`config.mk`:
```
export PLATFORM = ihp-sg13g2
export DESIGN_NAME = cal_ctrl
export DESIGN_NICKNAME = d
export VERILOG_FILES = /design/src/rtl/cal_ctrl.sv
export SDC_FILE = /design/constraint.sdc
export NUM_CORES = 1
export LEC_CHECK = 0
export ABC_CLOCK_PERIOD_IN_PS = 1160
export BUFFER_PORTS_ARGS = -buffer_cell sg13g2_buf_2
export CORE_MARGIN = 20
export CORE_UTILIZATION = 36
export CTS_CLUSTER_SIZE = 7
export DETAILED_ROUTE_END_ITERATION = 10
export SYNTH_ARGS = -nofsm -noshare
export SYNTH_HDL_FRONTEND = slang
export SYNTH_SLANG_ARGS = --single-unit
```
`constraint.sdc`:
```
create_clock -name clk -period 1.16 [get_ports clk]
set_input_delay 0.058 -clock clk [delete_from_list [all_inputs] [get_ports clk]]
set_output_delay 0.058 -clock clk [all_outputs]
set_load 0.01 [all_outputs]
```
`src/rtl/cal_ctrl.sv`:
```
// Sequencing controller for the 4-bit calculator datapath.
// Turns keypad strobes and active-low front-panel buttons into registered
// operands, a one-hot-low operation select, and a latched 8-bit result.
//
// state  | meaning
// -------+-------------------------------------------------------------
// S_A    | entering num1, no operator selected
// S_OP   | operator chosen, waiting for the first num2 digit
// S_B    | num2 entered, waiting for equals
// S_EXEC | one-cycle compute; datapath answer captured at its end
// S_RES  | result shown; key restarts, operator chains off res_l
// S_ERR  | invalid operation (div-by-zero or chain overflow); clear only
module cal_ctrl (
   input  logic       clk,
   input  logic       rst_n,
   input  logic       key_valid,
   input  logic [3:0] key_data,
   input  logic [3:0] op_n,
   input  logic       eq_n,
   input  logic       clr_n,
   input  logic [3:0] ans_h,
   input  logic [3:0] ans_l,
   output logic [3:0] num1,
   output logic [3:0] num2,
   output logic [3:0] select,
   output logic [3:0] res_h,
   output logic [3:0] res_l,
   output logic [1:0] disp_mode,
   output logic       done,
   output logic       err
);

   typedef enum logic [2:0] {
      S_A    = 3'd0,
      S_OP   = 3'd1,
      S_B    = 3'd2,
      S_EXEC = 3'd3,
      S_RES  = 3'd4,
      S_ERR  = 3'd5
   } state_t;

   localparam logic [3:0] SEL_NONE = 4'b1111;
   localparam logic [3:0] SEL_DIV  = 4'b0111;

   state_t     state_q, state_d;
   logic [3:0] op_prev_q, op_prev_d;
   logic       eq_prev_q, eq_prev_d;
   logic       clr_prev_q, clr_prev_d;
   logic [3:0] num1_q, num1_d;
   logic [3:0] num2_q, num2_d;
   logic [3:0] opc_q, opc_d;
   logic [3:0] sel_q, sel_d;
   logic [3:0] res_h_q, res_h_d;
   logic [3:0] res_l_q, res_l_d;
   logic [1:0] disp_q, disp_d;
   logic       done_q, done_d;
   logic       err_q, err_d;

   logic       clr_ev, eq_ev, op_ev, op_onehot;

   // Button press detection: falling edge against the previous sample.
   // An operator press needs exactly one low bit, and that bit must have fallen.
   always_comb begin
      clr_ev    = clr_prev_q & ~clr_n;
      eq_ev     = eq_prev_q & ~eq_n;
      op_onehot = 1'b0;
      case (op_n)
         4'b1110, 4'b1101, 4'b1011, 4'b0111: op_onehot = 1'b1;
         default:                            op_onehot = 1'b0;
      endcase
      op_ev      = op_onehot & (|(op_prev_q & ~op_n));
      op_prev_d  = op_n;
      eq_prev_d  = eq_n;
      clr_prev_d = clr_n;
   end

   // Next-state and datapath register updates; one event per cycle, clr > eq > op > key.
   always_comb begin
      state_d = state_q;
      num1_d  = num1_q;
      num2_d  = num2_q;
      opc_d   = opc_q;
      res_h_d = res_h_q;
      res_l_d = res_l_q;
      done_d  = 1'b0;
      if (state_q == S_EXEC) begin
         // Events during the compute cycle are dropped, clear included.
         if (opc_q == SEL_DIV && num2_q == 4'd0) begin
            state_d = S_ERR;
         end else begin
            res_h_d = ans_h;
            res_l_d = ans_l;
            done_d  = 1'b1;
            state_d = S_RES;
         end
      end else if (clr_ev) begin
         state_d = S_A;
         num1_d  = 4'd0;
         num2_d  = 4'd0;
         opc_d   = SEL_NONE;
         res_h_d = 4'd0;
         res_l_d = 4'd0;
      end else if (eq_ev) begin
         if (state_q == S_B) state_d = S_EXEC;
      end else if (op_ev) begin
         case (state_q)
            S_A: begin
               opc_d   = op_n;
               num2_d  = 4'd0;
               state_d = S_OP;
            end
            S_OP, S_B: opc_d = op_n;
            S_RES: begin
               if (res_h_q == 4'd0) begin
                  num1_d  = res_l_q;
                  num2_d  = 4'd0;
                  opc_d   = op_n;
                  state_d = S_OP;
               end else begin
                  state_d = S_ERR;
               end
            end
            default: ;
         endcase
      end else if (key_valid) begin
         case (state_q)
            S_A: num1_d = key_data;
            S_OP: begin
               num2_d  = key_data;
               state_d = S_B;
            end
            S_B: num2_d = key_data;
            S_RES: begin
               num1_d  = key_data;
               num2_d  = 4'd0;
               opc_d   = SEL_NONE;
               state_d = S_A;
            end
            default: ;
         endcase
      end
   end

   // Registered outputs decoded from the next state so they align with it.
   always_comb begin
      sel_d  = opc_d;
      disp_d = 2'd1;
      err_d  = 1'b0;
      case (state_d)
         S_A: begin
            sel_d  = SEL_NONE;
            disp_d = 2'd0;
         end
         S_RES: disp_d = 2'd2;
         S_ERR: begin
            sel_d  = SEL_NONE;
            disp_d = 2'd3;
            err_d  = 1'b1;
         end
         default: ;
      endcase
   end

   // All controller state; button history resets low so held buttons need a re-press.
   always_ff @(posedge clk or negedge rst_n) begin
      if (!rst_n) begin
         state_q    <= S_A;
         op_prev_q  <= 4'd0;
         eq_prev_q  <= 1'b0;
         clr_prev_q <= 1'b0;
         num1_q     <= 4'd0;
         num2_q     <= 4'd0;
         opc_q      <= SEL_NONE;
         sel_q      <= SEL_NONE;
         res_h_q    <= 4'd0;
         res_l_q    <= 4'd0;
         disp_q     <= 2'd0;
         done_q     <= 1'b0;
         err_q      <= 1'b0;
      end else begin
         state_q    <= state_d;
         op_prev_q  <= op_prev_d;
         eq_prev_q  <= eq_prev_d;
         clr_prev_q <= clr_prev_d;
         num1_q     <= num1_d;
         num2_q     <= num2_d;
         opc_q      <= opc_d;
         sel_q      <= sel_d;
         res_h_q    <= res_h_d;
         res_l_q    <= res_l_d;
         disp_q     <= disp_d;
         done_q     <= done_d;
         err_q      <= err_d;
      end
   end

   assign num1      = num1_q;
   assign num2      = num2_q;
   assign select    = sel_q;
   assign res_h     = res_h_q;
   assign res_l     = res_l_q;
   assign disp_mode = disp_q;
   assign done      = done_q;
   assign err       = err_q;

endmodule

```
==> results of run 1 <==
[Yosys cell counts (all sizes together)]
cell type and count:
xnor2 1, a221oi 5, nor2b 2, buf 4
a21o 5, a22oi 11, nand3b 5, nor2 10
a21oi 13, or2 1, nand2 7, nand4 3
or3 1, nor3 2, o21ai 11, or4 1
mux2 9, xor2 2, inv 28, and2 11
dfrbpq 37, nor4 8, and4 1, nand2b 8
[worst min-delay path by stage]
stage,start,to,slack [ps]
6_report,ans_h[2],res_h[2],9
5_1_grt,ans_l[0],res_l[0],3
4_1_cts,ans_h[2],res_h[2],0.07
3_5_place_dp,eq_n,eq_prev_q,160
3_3_place_gp,eq_n,eq_prev_q,160
2_1_floorplan,clr_n,clr_prev_q,90
[area by class of cell]
class,instances,area (um2)
Clock buffer,9,130.6
Clock inverter,3,16.33
Fill cell,527,4291
Inverter,28,152.4
Multi-Input combinational cell,117,1281
Sequential cell,37,1816
Timing Repair Buffer,102,934.4
[what timing repair did]
item / in CTS / in global routing
hold buffers: 7 / 3
setup buffers: 3 / 4
endpoints found under the setup margin: 9 / 26
pin swaps: 6 / 4
hold endpoints to repair: 7 / 3
resized for setup: 4 / 5
[through the flow]
stage               setup slack, ps  instance area, um2  hold slack (ps)  power (mW)  utilization [%]
floorplan                     10.43                3290            90.23       2.097                -
detailed placement           -28.82                3959            164.6       2.271            45.92
CTS                          -18.85                4251          0.06707       2.860            49.31
finish                       -25.79                4331            9.101       2.848            50.23
global placement              3.464                3959            163.6       2.270            45.92
global route                 -122.0                4331            2.932       2.956            50.23
[layer usage]
| metal | vias to the layer above | share of wire [%] | routed length [um] |
|---|---|---|---|
| Metal1 | 894 | - | - |
| Metal2 | 662 | 55 | 3582 |
| Metal3 | 35 | 42 | 2750 |
| Metal4 | 0 | 2.7 | 178 |
| Metal5 | - | 0 | 0 |
[registers in the layout (all words and copies together), names as in the netlist]
register    cells
num1            4
state_q         3
done            1
disp_mode       2
num2            4
eq_prev_q       1
err             1
res_l           4
res_h           4
clr_prev_q      1
opc_q           4
op_prev_q       4
select          4
[critical path: cells and delay by family (launching register included)]
kind | cells | cell delay, ps
xor+xnor | 1 | 190
compound gates | 2 | 230
flops | 1 | 170
simple gates | 3 | 460
[kinds of logic after synthesis]
kind of cell,count (synthesis),share of synthesized area (%)
AO/OA/AOI/OAI,45,14.39
AND/OR/NAND/NOR,60,17.87
multiplexers,9,4.965
flip-flops,37,55.11
buffers and inverters,32,6.344
XOR/XNOR,3,1.324
[power groups by stage]
stage                     registers, mW  logic [mW]  clock network, mW
after floorplan                    1.90       0.196                  0
after global placement             1.89       0.379                  0
after detailed placement           1.89       0.378                  0
after CTS                          1.87       0.400              0.586
after global routing               1.88       0.446              0.632
final                              1.87       0.404              0.571
==> results.cfg, run 1 <==
[status]
outcome = finished, violations left
violations = negative setup slack

[power_and_ir_drop]
seqPwrFrac_pct = 65.8
p_sw_share_pct = 17.87
p_leak_nw = 287.1
p_switching_mw = 0.5088
vdd_drop_max_mv = 6.113
power.density_mw_per_mm2 = 657.5
intPower_mw = 2.339
pwr-share-clk_pct = 20.0
pwr-share-comb_pct = 14.2

[yosys]
synth_top_cells_by_area = dfrbpq_1 (55%), mux2_1 (5.0%), inv_1 (4.6%)
ys_types = 29
synth_area_per_cell_um2 = 17.69
synth_top_area_share_pct = 55.11
syn_inst = 186
synth_nets = 207
yosysWarnings = 1
yosys.area.top_type = dfrbpq_1
synth_seq_cells = 37
syn_area_mm2 = 0.003290
ys_seq_area_share_pct = 55.11

[setup_path]
crit_path_start_kind = flip-flop
crit_slowest_cell = or4_1
rrSetupSlack_ps = -30
critical_path.endpoint_type = flip-flop
crit_fanout = 4
timing.critical_path.required_ps = 1250
worstReg2RegEnd = select[2]
cp-startpoint = num2[3]
crit_path_cell_trace = or4_1 -> nor4_2 -> nand2_1 -> a22oi_1 -> xnor2_1 -> a21oi_1
max_stage_delay_ps = 210
worstPathArrival_ps = 1280
path_class = flip-flop to flip-flop
critPathCapture = select[2]
ff2ff_path_depth = 6
reg2reg_from = num2[3]

[floorplanning]
die_area_mm2 = 0.01838
num_rows = 24
start_util_pct = 38.15
n_tap_cell = 0
io_pins = 45
die_y_um = 135.6
coreArea_mm2 = 0.008622
die_w_um = 135.6

[drt]
antenna_left = 0
dr.first_iter.drc_count = 45
dr_total_vias = 1591
dr.pass1.iters = 4
drc_errors = 0
routedWlPerCell_um = 22.00
viasPerCell = 5.375
wl_um = 6511

[global_routing]
antenna_found_initial = 0
use_metal3_pct = 7.882
grt_pass1_wl_um = 9871
grt_use_metal2_pct = 12.52
grt_pass1_vias = 1699
grt_overflow = 0
grt_util_metal4_pct = 0
grtUsageTotal_pct = 4.962
grt_max_degree = 9
grt-busiest-layer = Metal2

[clocking]
clk_pin_slew_ps = 40
clock_latency_ps = 230
clock-sinks = 37
numCtsBuffers = 9
htreeDepth = 3
root_buffer = buf_4
tritoncts = built
clk_path_buf_depth = 2

[cells_and_area]
antenna_cells_inserted = 0
final_nets = 316
drive_gt1_share_pct = 22.64
final_common_cell = buf_2
final_cell_mix = buf_2 (48), buf_1 (43), dfrbpq_1 (35)
layout.cells.non_filler = 296
area_growth_pct = 31.66

[timing]
setup_violations = 4
fanout_violations = 0
post-route-period-util_pct = 102.2
final.setup.tns_ps = -62.79
hold_viol_final = 0
slew_violations = 0
max_freq_ghz = 0.8433
skew_ps = 8.738
rsz0062_at_grt = true
final.min_clock_period_ps = 1186
worst_slew_pin_slew_ps = 209.5
fin_ws_ps = -25.79
slew_headroom_pct = 91.64

[min_path]
hold-path-cell-count = 3
hold_path.class = input port to flip-flop

[placement]
dpl.hpwl_um = 5168
dp.cells = 270
io_buffers = 44
gp_congestion = 0.5084

[run]
max-cap-violations = 0
Note: power is estimated with default switching activity, not from simulation.
==> run 2: changes to the inputs <==
Settings changed: ABC_AREA set to 1.
==> run 2 against run 1 <==
The run still ends with negative setup slack unresolved. Wire length up 4.3%. Design area up 0.17%. Synthesized area down 0.33%. Clock power about the same. Combinational power rose to 3.8 times the previous value. Synthesized cell count up 18%. Sequential share of layout area down 0.070 points. Worst setup slack worse by 13 ps. Sequential power up 34%.
==> results.cfg, run 2 <==
[drt]
wl_metal2_um = 3652
antenna_left = 0
viasPerCell = 5.164
dr_total_vias = 1642
wl_um = 6791
wl_metal4_um = 102
drc_errors = 0
dr.pass1.iters = 4
routedWlPerCell_um = 21.36
wl_metal3_um = 3036
dr.first_iter.drc_count = 64

[timing]
fin_ws_ps = -38.94
rsz0062_at_grt = true
final.min_clock_period_ps = 1199
setup_violations = 12
post-route-period-util_pct = 103.4
max_freq_ghz = 0.8341
worst_slew_pin_slew_ps = 219.0
hold_viol_final = 0
skew_ps = 2.280
slew_headroom_pct = 91.27
fanout_violations = 0
fin_worst_hold_slack_ps = 24.37
slew_violations = 0

[clocking]
htreeDepth = 3
clock_latency_ps = 220
tritoncts = built
clock-sinks = 37
clk_pin_slew_ps = 40
root_buffer = buf_4
clk_path_buf_depth = 2
numCtsBuffers = 9

[run]
max-cap-violations = 0

[global_routing]
grt_pass1_vias = 1720
grt_max_degree = 9
grt_pass1_wl_um = 10080
grt_overflow = 0
grt_util_metal4_pct = 0
grt-busiest-layer = Metal2
antenna_found_initial = 0
grtUsageTotal_pct = 5.135
use_metal3_pct = 8.808
grt_use_metal2_pct = 12.11

[power_and_ir_drop]
p_leak_nw = 287.8
power.density_mw_per_mm2 = 1064
intPower_mw = 3.333
pwr-share-clk_pct = 12.3
p_switching_mw = 1.281
vdd_drop_max_mv = 7.956
seqPwrFrac_pct = 54.5
p_total_mw = 4.614
p_sw_share_pct = 27.77
pwr-share-comb_pct = 33.2

[setup_path]
crit_fanout = 8
cp-startpoint = op_prev_q[1]
rrSetupSlack_ps = -40
reg2reg_from = op_prev_q[1]
crit_path_start_kind = flip-flop
worstReg2RegEnd = num2[3]
critical_path.endpoint_type = flip-flop
ff2ff_path_depth = 11
path_class = flip-flop to flip-flop
timing.critical_path.required_ps = 1270
worstPathArrival_ps = 1310

[cells_and_area]
drive_gt1_share_pct = 28.62
layout.cells.non_filler = 318
antenna_cells_inserted = 0
fillers = 536
final_cell_mix = nand2_1 (50), buf_2 (50), inv_1 (38)
final_nets = 338
area_growth_pct = 32.32

[status]
outcome = finished, violations left
violations = negative setup slack

[yosys]
yosysWarnings = 1
synth_nets = 240
synth_seq_cells = 37
ys_types = 21
synth_area_per_cell_um2 = 14.97
ys_seq_area_share_pct = 55.29
syn_area_mm2 = 0.003279
yosys.cell_count.top_type = nand2_1
synth_top_cells_by_area = dfrbpq_1 (55%), nand2_1 (12%), inv_1 (6.1%)
synth_top_area_share_pct = 55.29
yosys.area.top_type = dfrbpq_1
syn_inst = 219
synth_top_flop_cell = dfrbpq_1
synth_common_cells = nand2_1 (56), dfrbpq_1 (37), inv_1 (37), o21ai_1 (21), nor2_1 (16)

[floorplanning]
die_w_um = 135.4
die_area_mm2 = 0.01834
n_tap_cell = 0
coreArea_mm2 = 0.008622
start_util_pct = 38.03
die_y_um = 135.4
num_rows = 24
io_pins = 45

[min_path]
hold_path.class = input port to flip-flop
min_to = res_l[1]
hold-path-cell-count = 3
min_from = ans_l[1]

[placement]
io_buffers = 44
gp_congestion = 0.4802
preCtsSetupSlack_ps = -59.16
dpl.hpwl_um = 5093
dp.cells = 290
[run 2: cell types whose count changed in the layout (fill, tap and decap cells not counted), sizes merged, moves of 7 or more]
cell / before / now
nand2: 7 / 65
o21ai: 11 / 21
buf: 101 / 85
a22oi: 11 / 0
nor2: 10 / 17
nor4: 8 / 1
and2: 11 / 0
nand3: 0 / 9
inv: 31 / 41
[run 2: stage by stage]
stage          area (um2)  utilization, %  TNS, ps
6_report             4338           50.32   -335.5
5_1_grt              4338           50.32    -1538
4_1_cts              4226           49.01        0
3_5_place_dp         3874           44.93   -131.8
3_3_place_gp         3874           44.93   -255.2
2_1_floorplan        3279               -        0
[run 2: worst max-delay path, stage by stage (launching register included)]
cell and delay [ps]:
dfrbpq_1 190, nand2_1 60, nand2_1 50, nand2_1 60, nand2_2 50, nand2_2 130
o21ai_1 90, nand2b_1 110, nand2_2 50, a21oi_2 130, buf_1 100, o21ai_1 60
[run 2: cell type report]
class / count / area, um2 / area share (%)
flip-flops and latches: 37 / 1816 / 41.87
multi-input cells: 142 / 1292 / 29.78
repair buffers: 89 / 870.9 / 20.08
inverters: 38 / 212.3 / 4.893
clock buffers: 9 / 130.6 / 3.011
clock inverters: 3 / 16.33 / 0.3764
[run 2: kinds of logic after synthesis]
kind of cell / after synthesis / synth area share, %
flip-flops: 37 / 55.29
AO/OA/AOI/OAI: 32 / 9.186
multiplexers: 4 / 2.214
buffers and inverters: 40 / 7.084
AND/OR/NAND/NOR: 106 / 26.23
[run 2: layer usage]
layer   up-vias  share of wire (%)
Metal5        -                  0
Metal4        0                1.5
Metal3       26                 45
Metal2      705                 54
Metal1      911                  -
[run 2: timing repair]
item,in CTS,in global routing
gates resized for setup,3,18
setup endpoints to repair,4,17
pin swaps,0,6
setup buffers,0,5
hold buffers,12,1
hold endpoints to repair,12,1
[run 2: power by group through the flow]
stage,clock [mW],combinational [mW],sequential (mW)
6_report,0.569,1.53,2.51
5_1_grt,0.643,1.71,2.55
4_1_cts,0.595,1.48,2.50
3_5_place_dp,0,1.42,2.52
3_3_place_gp,0,1.41,2.52
2_1_floorplan,0,0.761,2.55
[run 2: worst max path at each step]
stage                endpoint  slack, ps  cells after the start
floorplan             num1[0]         80                      8
global placement    select[2]        -70                     12
detailed placement  select[0]        -60                     12
CTS                 select[3]          7                     10
global route        select[0]       -130                     12
finish                num2[3]        -40                     11
==> run 3: changes to the inputs <==
Settings changed: CORE_UTILIZATION 36 to 49, PLACE_DENSITY_LB_ADDON set to 0.2.
==> run 3 against run 2 <==
The flow still finishes with violations (negative setup slack). Die area decreased by 19%. First-iteration DRC count increased by 75%. Clock power about the same. Sequential share of layout area decreased by 1.1 points. Non-clock buffer count increased by 14. Cell count increased by 4.4%. Design area increased by 3.3%. Power increased by 3.9%. Worst hold slack got worse by 2.4 ps. Critical path depth decreased by 2. Critical path type unchanged.
==> results.cfg, run 3 (same netlist as run 2, synthesis figures left out) <==
[status]
outcome = finished, violations left
violations = negative setup slack

[global_routing]
grt_pass1_vias = 1763
antenna_found_initial = 0
grt_pass1_wl_um = 10860
grt_max_degree = 9
grtUsageTotal_pct = 6.772
grt_overflow = 0

[timing]
worst_slew_pin_slew_ps = 230.0
fin_ws_ps = -20.94
skew_ps = 3.166
setup_violations = 5
slew_headroom_pct = 90.83
rsz0062_at_grt = true
max_freq_ghz = 0.8468
fanout_violations = 0
final.setup.tns_ps = -45.23
final.min_clock_period_ps = 1181
hold_viol_final = 0
slew_violations = 0
post-route-period-util_pct = 101.8

[clocking]
clock_latency_ps = 220
clock-sinks = 37
numCtsBuffers = 9
tritoncts = built
clk_path_buf_depth = 2
root_buffer = buf_4
clk_pin_slew_ps = 40
htreeDepth = 3

[drt]
wl_um = 6976
dr_total_vias = 1751
dr.pass1.iters = 4
antenna_left = 0
drc_errors = 0
routedWlPerCell_um = 21.01
viasPerCell = 5.274
dr.first_iter.drc_count = 112

[min_path]
hold_path.class = input port to flip-flop

[cells_and_area]
area_growth_pct = 36.69
antenna_cells_inserted = 0
drive_gt1_share_pct = 32.23
final_common_cell = buf_2
final_cell_mix = buf_2 (46), buf_1 (43), nand2_1 (37)
layout.cells.non_filler = 332
final_nets = 352

[setup_path]
path_class = flip-flop to flip-flop
timing.critical_path.required_ps = 1240
crit_fanout = 8
crit_path_start_kind = flip-flop
critical_path.endpoint_type = flip-flop
crit_slowest_cell = dfrbpq_1
crit_path_cell_trace = nand2_2 -> o21ai_1 -> nand2_2 -> o21ai_1 -> nand2b_1 -> nand2_2 -> a21oi_2 -> nand2_1 -> o21ai_1
critPathTopFamily = compound AO/OA/AOI/OAI gates
worst-path-buf-inv = 0
max_stage_delay_ps = 180
worstPathArrival_ps = 1260

[placement]
preCtsSetupSlack_ps = 2.769
gp_congestion = 0.5003
dp.cells = 296
dpl.hpwl_um = 5134
io_buffers = 44

[floorplanning]
die_y_um = 121.8
coreArea_mm2 = 0.006169
num_rows = 20
start_util_pct = 53.15
n_tap_cell = 0
io_pins = 45
die_area_mm2 = 0.01484
die_w_um = 121.8

[power_and_ir_drop]
power.density_mw_per_mm2 = 1070
vdd_drop_max_mv = 10.04
p_leak_nw = 133.9
p_total_mw = 4.793

[run]
max-cap-violations = 0
## run 3: changes by cell type in the layout (fill, tap and decap cells not counted)
cell      before  now
inv_1         38   35
nor4_2         1    0
a21oi_1        7    8
buf_2         50   46
dfrbpq_2       2    7
nor2_2         4    5
inv_2          3    6
nor4_1         0    1
nand2_2       15   28
dfrbpq_1      35   30
a21oi_2        4    3
nand2_1       50   37
nor2_1        13   12
buf_1         25   43
## run 3: power breakdown
part / internal (mW) / switching (mW)
Sequential: 2.37 / 0.157
Combinational: 0.772 / 0.928
Clock: 0.292 / 0.278
Total: 3.43 / 1.36
## run 3: final timing paths
path | start | endpoint | slack [ps] | depth (start not counted)
max | op_prev_q[3] | num2[2] | -20 | 9
min | ans_h[0] | res_h[0] | 20 | 3
max reg2reg | op_prev_q[3] | num2[2] | -20 | 9
min reg2reg | num1[0] | num1[0] | 320 | 1
max in group asynchronous | rst_n | select[3] | 780 | 2
min in group asynchronous | rst_n | num2[0] | 80 | 1
## run 3: repair_timing
item | CTS | global route
endpoints found under the hold margin | 13 | 0
hold buffers | 13 | 0
resized for setup | 3 | 35
setup buffers | 0 | 11
pin swaps | 1 | 15
endpoints found under the setup margin | 4 | 22
## run 3: worst register-to-register path: stages (launching register included)
cell      delay [ps]
dfrbpq_1         180
nand2_2           40
o21ai_1          140
nand2_2          120
o21ai_1           90
nand2b_1         120
nand2_2           50
a21oi_2          160
nand2_1           90
o21ai_1           50
## run 3: area by class of cell
| type | count | area [um2] |
|---|---|---|
| sequential | 37 | 1825 |
| fill | 308 | 1687 |
| multi-input combinational | 142 | 1326 |
| timing repair buffer | 103 | 965.3 |
| inverter | 38 | 217.7 |
| clock buffer | 9 | 130.6 |
| clock inverter | 3 | 16.33 |
## run 3: metrics by stage
stage / cell area [um2] / hold WS (ps) / utilization [%]
3_3_place_gp: 3926 / 156.1 / 63.65
4_1_cts: 4297 / 5.047 / 69.65
2_1_floorplan: 3279 / 90.23 / -
5_1_grt: 4482 / 2.477 / 72.65
6_report: 4482 / 21.94 / 72.65
3_5_place_dp: 3926 / 160.5 / 63.65
## run 3: metal layers
metal | vias up | wire (um) | global-route usage (%)
Metal2 | 754 | 3665 | 17.50
Metal3 | 56 | 2951 | 10.43
Metal4 | 3 | 336 | 0
Metal5 | - | 22 | 0
Metal1 | 938 | - | -
